### src/rtl/trap_controller_pkg.sv
// Shared definitions for the trap controller.
// Holds the trap request codes (trap_status encodings), the sequencer state
// encoding, the machine-mode CSR addresses touched by the trap sequence and
// the mcause values for each synchronous exception.
package trap_controller_pkg;

   typedef enum logic [2:0] {
      TS_NONE         = 3'd0,
      TS_ECALL        = 3'd1,
      TS_EBREAK       = 3'd2,
      TS_ILLEGAL      = 3'd3,
      TS_MIS_INSTR    = 3'd4,
      TS_MIS_LOAD     = 3'd5,
      TS_MIS_STORE    = 3'd6,
      TS_MRET         = 3'd7
   } trap_status_e;

   typedef enum logic [2:0] {
      ST_IDLE,
      ST_DRAIN,
      ST_W_MEPC,
      ST_W_MCAUSE,
      ST_W_MTVAL,
      ST_R_MTVEC,
      ST_R_MEPC,
      ST_REDIRECT
   } trap_state_e;

   localparam logic [11:0] CSR_MTVEC  = 12'h305;
   localparam logic [11:0] CSR_MEPC   = 12'h341;
   localparam logic [11:0] CSR_MCAUSE = 12'h342;
   localparam logic [11:0] CSR_MTVAL  = 12'h343;

   localparam logic [31:0] MCAUSE_MIS_INSTR = 32'd0;
   localparam logic [31:0] MCAUSE_ILLEGAL   = 32'd2;
   localparam logic [31:0] MCAUSE_EBREAK    = 32'd3;
   localparam logic [31:0] MCAUSE_MIS_LOAD  = 32'd4;
   localparam logic [31:0] MCAUSE_MIS_STORE = 32'd6;
   localparam logic [31:0] MCAUSE_ECALL     = 32'd11;

   function automatic logic [31:0] mcause_of(input trap_status_e code);
      logic [31:0] cause;
      cause = '0;
      case (code)
         TS_ECALL:     cause = MCAUSE_ECALL;
         TS_EBREAK:    cause = MCAUSE_EBREAK;
         TS_ILLEGAL:   cause = MCAUSE_ILLEGAL;
         TS_MIS_INSTR: cause = MCAUSE_MIS_INSTR;
         TS_MIS_LOAD:  cause = MCAUSE_MIS_LOAD;
         TS_MIS_STORE: cause = MCAUSE_MIS_STORE;
         default:      cause = '0;
      endcase
      return cause;
   endfunction

endpackage

### src/rtl/trap_controller.sv
// Trap controller: sequences the CSR accesses needed to take a synchronous
// exception or return from one, then redirects the PC and flushes the pipe.
//
// Optional feature: define TRAP_MTVAL_EN to include the mtval write step;
// without it mcause is followed directly by the mtvec read and trap_tval
// is ignored.
//
// Ports:
//   clk, reset            clock; asynchronous active-high reset
//   trap_status[2:0]      trap request code (trap_status_e)
//   trap_pc, trap_tval    PC and faulting value of the trapping instruction
//   csr_read_data         CSR read result, valid with csr_ready
//   csr_ready             CSR file completed the current access
//   csr_write_enable      CSR write strobe
//   csr_access_address    CSR address of the current access
//   csr_write_data        CSR write data
//   trap_target           redirect PC (meaningful with trap_redirect)
//   trap_redirect         one-cycle PC load strobe
//   trap_done             no trap sequence in progress (idle or draining)
//   standby_mode          ID-phase drain in progress
//   pth_done_flush        one-cycle flush of all pipeline registers
module trap_controller
   import trap_controller_pkg::*;
#(
   parameter int DRAIN_CYCLES = 2
) (
   input  logic        clk,
   input  logic        reset,
   input  logic [2:0]  trap_status,
   input  logic [31:0] trap_pc,
   input  logic [31:0] trap_tval,
   input  logic [31:0] csr_read_data,
   input  logic        csr_ready,
   output logic        csr_write_enable,
   output logic [11:0] csr_access_address,
   output logic [31:0] csr_write_data,
   output logic [31:0] trap_target,
   output logic        trap_redirect,
   output logic        trap_done,
   output logic        standby_mode,
   output logic        pth_done_flush
);

   localparam int CW = $clog2(DRAIN_CYCLES + 1);

   trap_state_e  state_q, state_d;
   trap_status_e code_q, code_d;
   logic [29:0]  pc_q, pc_d;       // word-aligned PC, low bits are always 0
   logic [CW-1:0] cnt_q, cnt_d;
   logic [29:0]  target_q, target_d;
   trap_status_e req;

`ifdef TRAP_MTVAL_EN
   logic [31:0]  tval_q, tval_d;
   logic         unused_bits;
   assign unused_bits = ^{csr_read_data[1:0], trap_pc[1:0]};
`else
   logic         unused_bits;
   assign unused_bits = ^{csr_read_data[1:0], trap_pc[1:0], trap_tval};
`endif

   assign req         = trap_status_e'(trap_status);
   assign trap_target = {target_q, 2'b00};

   always_ff @(posedge clk or posedge reset) begin
      if (reset) begin
         state_q  <= ST_IDLE;
         code_q   <= TS_NONE;
         pc_q     <= '0;
         cnt_q    <= '0;
         target_q <= '0;
`ifdef TRAP_MTVAL_EN
         tval_q   <= '0;
`endif
      end else begin
         state_q  <= state_d;
         code_q   <= code_d;
         pc_q     <= pc_d;
         cnt_q    <= cnt_d;
         target_q <= target_d;
`ifdef TRAP_MTVAL_EN
         tval_q   <= tval_d;
`endif
      end
   end

   always_comb begin
      state_d            = state_q;
      code_d             = code_q;
      pc_d               = pc_q;
      cnt_d              = cnt_q;
      target_d           = target_q;
`ifdef TRAP_MTVAL_EN
      tval_d             = tval_q;
`endif
      csr_write_enable   = 1'b0;
      csr_access_address = '0;
      csr_write_data     = '0;
      trap_redirect      = 1'b0;
      pth_done_flush     = 1'b0;
      trap_done          = 1'b0;
      standby_mode       = 1'b0;

      case (state_q)
         ST_IDLE: begin
            trap_done = 1'b1;
            case (req)
               TS_ECALL, TS_EBREAK, TS_ILLEGAL: begin
                  code_d  = req;
                  pc_d    = trap_pc[31:2];
`ifdef TRAP_MTVAL_EN
                  tval_d  = trap_tval;
`endif
                  cnt_d   = CW'(DRAIN_CYCLES - 1);
                  state_d = ST_DRAIN;
               end
               TS_MIS_INSTR, TS_MIS_LOAD, TS_MIS_STORE: begin
                  code_d  = req;
                  pc_d    = trap_pc[31:2];
`ifdef TRAP_MTVAL_EN
                  tval_d  = trap_tval;
`endif
                  state_d = ST_W_MEPC;
               end
               TS_MRET:  state_d = ST_R_MEPC;
               default:  state_d = ST_IDLE;
            endcase
         end
         // Counter starts at DRAIN_CYCLES-1 and the exit happens on the
         // cycle it reads 0, giving exactly DRAIN_CYCLES cycles here.
         ST_DRAIN: begin
            trap_done    = 1'b1;
            standby_mode = 1'b1;
            if (cnt_q == '0) state_d = ST_W_MEPC;
            else             cnt_d   = cnt_q - CW'(1);
         end
         ST_W_MEPC: begin
            csr_write_enable   = 1'b1;
            csr_access_address = CSR_MEPC;
            csr_write_data     = {pc_q, 2'b00};
            if (csr_ready) state_d = ST_W_MCAUSE;
         end
         ST_W_MCAUSE: begin
            csr_write_enable   = 1'b1;
            csr_access_address = CSR_MCAUSE;
            csr_write_data     = mcause_of(code_q);
`ifdef TRAP_MTVAL_EN
            if (csr_ready) state_d = ST_W_MTVAL;
`else
            if (csr_ready) state_d = ST_R_MTVEC;
`endif
         end
         ST_W_MTVAL: begin
`ifdef TRAP_MTVAL_EN
            csr_write_enable   = 1'b1;
            csr_access_address = CSR_MTVAL;
            csr_write_data     = tval_q;
            if (csr_ready) state_d = ST_R_MTVEC;
`else
            state_d = ST_IDLE;
`endif
         end
         ST_R_MTVEC: begin
            csr_access_address = CSR_MTVEC;
            if (csr_ready) begin
               target_d = csr_read_data[31:2];
               state_d  = ST_REDIRECT;
            end
         end
         ST_R_MEPC: begin
            csr_access_address = CSR_MEPC;
            if (csr_ready) begin
               target_d = csr_read_data[31:2];
               state_d  = ST_REDIRECT;
            end
         end
         ST_REDIRECT: begin
            trap_redirect  = 1'b1;
            pth_done_flush = 1'b1;
            state_d        = ST_IDLE;
         end
         default: state_d = ST_IDLE;
      endcase
   end

endmodule

### config.mk
export PLATFORM = ihp-sg13g2
export DESIGN_NAME = trap_controller
export DESIGN_NICKNAME = d
export VERILOG_FILES = /design/src/rtl/trap_controller_pkg.sv /design/src/rtl/trap_controller.sv
export SDC_FILE = /design/constraint.sdc
export NUM_CORES = 1
export LEC_CHECK = 0
export BUFFER_PORTS_ARGS = -buffer_cell sg13g2_buf_1
export CAP_MARGIN = 20
export CORE_ASPECT_RATIO = 1.75
export CORE_MARGIN = 20
export CORE_UTILIZATION = 53
export CTS_BUF_LIST = sg13g2_buf_4 sg13g2_buf_8
export DETAILED_ROUTE_END_ITERATION = 8
export HOLD_SLACK_MARGIN = 0.06
export PLACE_DENSITY = 0.89
export SLEW_MARGIN = 40
export SYNTH_ARGS = -nofsm -noshare
export SYNTH_HDL_FRONTEND = slang
export SYNTH_SLANG_ARGS = --single-unit
### constraint.sdc
create_clock -name clk -period 3.8 [get_ports clk]
set_input_delay 0.38 -clock clk [delete_from_list [all_inputs] [get_ports clk]]
set_output_delay 0.38 -clock clk [all_outputs]
set_load 0.01 [all_outputs]
* After elaboration in Yosys (flattened, before gate mapping) *
Cells that the tools add are included.

word-level totals
  flip-flop bits (word level) = 68
  input port bits = 102
  output and inout bits = 81
  word-level logic and storage cells = 62

operators by class
  add/subtract/negate cells = 1
  eq/ne operators = 25
  multiplexer cells = 16
  reduce and logical (&&, ||, !) cells = 15

operator list
  kind                                                                 count
  32-bit one-hot mux with 2 select lines                               1
  3-bit == test (second input constant)                                10
  10-bit one-hot mux with 3 select lines                               1
  4-bit one-hot mux with 5 select lines                                1
  3-bit by 2-bit == test with 1-bit output (second input constant)     6
  3-bit one-hot mux with 6 select lines                                1
  3-bit 2-to-1 mux                                                     4
  2-bit OR reduction                                                   5
  3-bit by 1-bit == test with 1-bit output (second input constant)     3
  3-bit one-hot mux with 3 select lines                                1
  2-bit != test (second input constant)                                4
  3-bit OR reduction                                                   2
  6-bit OR reduction                                                   1
  1-bit 2-to-1 mux                                                     4
  2-bit 2-to-1 mux                                                     2
  2-bit by 1-bit != test with 1-bit output (second input constant)     2
  2-bit one-hot mux with 2 select lines                                1
  2-bit AND reduction                                                  2
  4-bit AND reduction                                                  1
  3-bit zero test                                                      1
  3-bit AND reduction                                                  1
  2-bit zero test                                                      1
  2-bit nonzero test                                                   1
  2-bit by 1-bit subtractor with 2-bit output (second input constant)  1

* Longest topological paths before layout *
  word-level depth = 4
  depth in mapped cells = 7
  depth with buffers taken out = 4

* Worst setup path before layout *
No wires, ideal clock.

  path type = reg2out
  from = register state_q[2]
  to = output port csr_write_data[12]
  data arrival time = 0.807 ns
  data required time = 3.420 ns
  slack = 2.613 ns
  cell stages (with the launch flop) = 6
  path buffers = 2
  path through = dfrbpq_1 > buf_2 > nand2b_1 > nor2_2 > buf_2 > and2_1

on the way
  longest elaborated chain between the ends = 2
  elaborated cells on any way between the ends = 3
  those cells by class = eq/ne (2); mux (1)

RTL lines
  what                                      line                    RTL
  from (decl)                               trap_controller.sv:46   trap_state_e state_q, state_d;
  from (signal assigned)                    trap_controller.sv:76   state_q <= state_d;
  3-bit by 2-bit == test with 1-bit output  trap_controller.sv:104  case (state_q)
  32-bit one-hot mux with 2 select lines *  trap_controller.sv:104
  to (decl)                                 trap_controller.sv:36   output logic [31:0] csr_write_data,

Mark *: on every way between the ends. The rest lies on a longest branch, timed or not.

* Final worst setup path *
  from = register state_q[1]
  to = output port csr_write_data[15]

The elaborated chain is that of the path after synthesis.

==> out/qor.csv <==
metric,value,unit
Fmax,0.509,GHz
"commonest non-fill, non-tap cell in the layout",buf_1,
HP Start,cnt_q[1]$_DFFE_PP0P_,
register-to-register setup slack,1.98,ns
starting density of the core,55.4,%
total number of vias,3426,
Die W,123,um
Yosys Warn Count,1,
DP Area,7450,um2
register area share after synthesis,52.1,%
vias per cell,6.25,
Ports,183,
RSZ-0062 raised after global routing,false,
Worst Hold Depth,1,
max-fanout violation count,1,
Min-Delay Endpoint,cnt_q[1]$_DFFE_PP0P_,
"Design Area, Final",7910,um2
TAP cells,0,
die area,22800,um2
Worst-path clk slew,0.03,ns
synth-to-layout area growth,23.7,%
Power Density,397,nW/um2
Initial DRT Pass Iterations,4,
CP endpoint kind,output port,
clk sink count,68,
Max-cap violations,0,
failing checks,fanout limit,
gpl congestion,0.573,
H-tree lvl count,4,
CP max FO,8,
maximum vdd drop,3820,uV
Final Hold Fails,0,
Leak,281,nW
Post-synth top flop,dfrbpq_1,
min Tclk post-route,1.97,ns
Worst Path Required,3.42,ns
Post-Syn Area,6400,um2
end-of-flow core utilization,68.5,%
Arrival @ worst endpoint,1.59,ns
Gate Count Post-Synth,365,
Die Height,185,um
Reg-to-Reg End,target_q[14]$_DFFE_PP0P_,
core area,11500,um2
number of global-route vias before repair,3313,
Clock Latency Late Sink,0.22,ns
Final ANT Viol Nets,0,
WL final,16.0,mm
largest net degree at the start of global routing,17,
number of port buffers,138,
status,"complete, but fails checks",
"commonest cells after routing, fill and taps aside","187 x buf_1, 68 x dfrbpq_1, 66 x and2_1, 66 x a22oi_1, 35 x o21ai_1",
DRC Markers,0,
Worst-Margin Slew,0.533,ns
CTS tree,done,
depth of the worst register-to-register path,7,
clk buf depth,2,
Max-slew headroom,78.7,%
initial antenna violation count,0,
WL/cell,29.1,um
#FFs+latches synth,68,
diode count,0,
post-CTS setup buffers,0,
DP HPWL,13.0,mm
Hold Buf Count CTS,0,
reg2reg start,state_q[1]$_DFFE_PP0P_,
nets,640,
first-pass GRT wire length,24.0,mm
pre-CTS setup slack,1.91,ns
Post-CTS Resized,0,
Num CTS Buffers,17,
startpoint types,flop,
Root Driver,buf_8,
Max Clock Skew,0.00249,ns
Final setup viols,0,
share of layout cells above drive strength 1,3.47,%
Starting DRT DRC Count,165,
Core Rows,37,
setup_tns,0,ns
Mean Syn Cell Area,17.5,um2
"Period Utilization, post-route",51.7,%
CP Class,reg -> out,
post-synth cell types,27,
GR Overflow Total,0,
setup ws final,1.83,ns
Hold Path Class,reg -> reg,
max-slew violations,0,
Total GRT Usage,9.65,%
## final cells by class
class	instances	area (um2)
fill	527	3630
inverter	8	43.5
multi-input combinational	248	2660
clock inverter	12	65.3
sequential	68	3330
timing repair buffer	187	1360
tie	8	58.1
clock buffer	17	401
## flip-flops by register name (all words and copies together), names as in the netlist
signal and count:
pc_q 30, target_q 30, code_q 3, state_q 3, cnt_q 2
## how the worst max path moves through the flow
stage / startpoint / endpoint / slack, ns / cells past startpoint
finish: state_q[1]$_DFFE_PP0P_ / csr_write_data[15] / 1.83 / 7
global route: state_q[1]$_DFFE_PP0P_ / csr_write_data[28] / 1.67 / 7
CTS: state_q[1]$_DFFE_PP0P_ / csr_write_data[21] / 1.83 / 7
detailed placement: csr_ready / target_q[12]$_DFFE_PP0P_ / 1.91 / 7
global placement: csr_ready / target_q[13]$_DFFE_PP0P_ / 1.97 / 7
floorplan: reset / cnt_q[0]$_DFFE_PP0P_ / 2.02 / 1
## synth_stat cells, types with 2 or more instances
master     n  area [um2]
o21ai_1   35         318
buf_1     27         196
inv_1      8        43.5
nor2b_1    2        18.1
a22oi_1   66         716
a21oi_1   10        90.7
and2_1    66         599
nand2b_1   3        27.2
nor3_1     5        45.4
buf_8      3        70.8
buf_2     10        90.7
a221oi_1   2        29.0
nor2_2     2        21.8
dfrbpq_1  68        3330
nand2_1    5        36.3
mux2_1    30         544
a21o_1     2        25.4
nor2_1    12        87.1
## layer usage
metal   routed length, um  up-vias  global-route usage (%)
Metal3               5780      143                    12.0
Metal1                  -     1704                       -
Metal5                 24        -                       0
Metal4                804        4                   0.253
Metal2               9340     1575                    28.8
## power breakdown
group	internal [mW]	total [mW]	switching, mW
combinational	0.446	0.976	0.530
clock	0.334	0.538	0.203
sequential	1.47	1.62	0.158
## through the flow
step	total power, mW	std cells	hold slack, ns
6_report	3.14	548	0.311
3_5_place_dp	2.60	519	0.304
3_3_place_gp	2.54	519	0.288
4_1_cts	3.15	548	0.313
2_1_floorplan	2.25	372	0.276
5_1_grt	3.31	548	0.322
## critical path, cell delays in order (launching register included)
cell and delay, ns:
dfrbpq_1 0.23, buf_1 0.15, nand2b_1 0.16, nor2_2 0.22
buf_1 0.21, buf_1 0.18, and2_1 0.12, buf_1 0.09
## logic make-up (layout without fill, tap and decap cells)
family	after synthesis	after routing	share of synthesized area, %
flip-flops	68	68	52.1
AND/OR/NAND/NOR	101	101	14.1
multiplexers	30	30	8.51
other	1	8	0.114
AO/OA/AOI/OAI	115	115	18.4
buffers and inverters	48	224	6.27
XOR/XNOR	2	2	0.454
No activity file was read; power rests on OpenSTA's default activity.
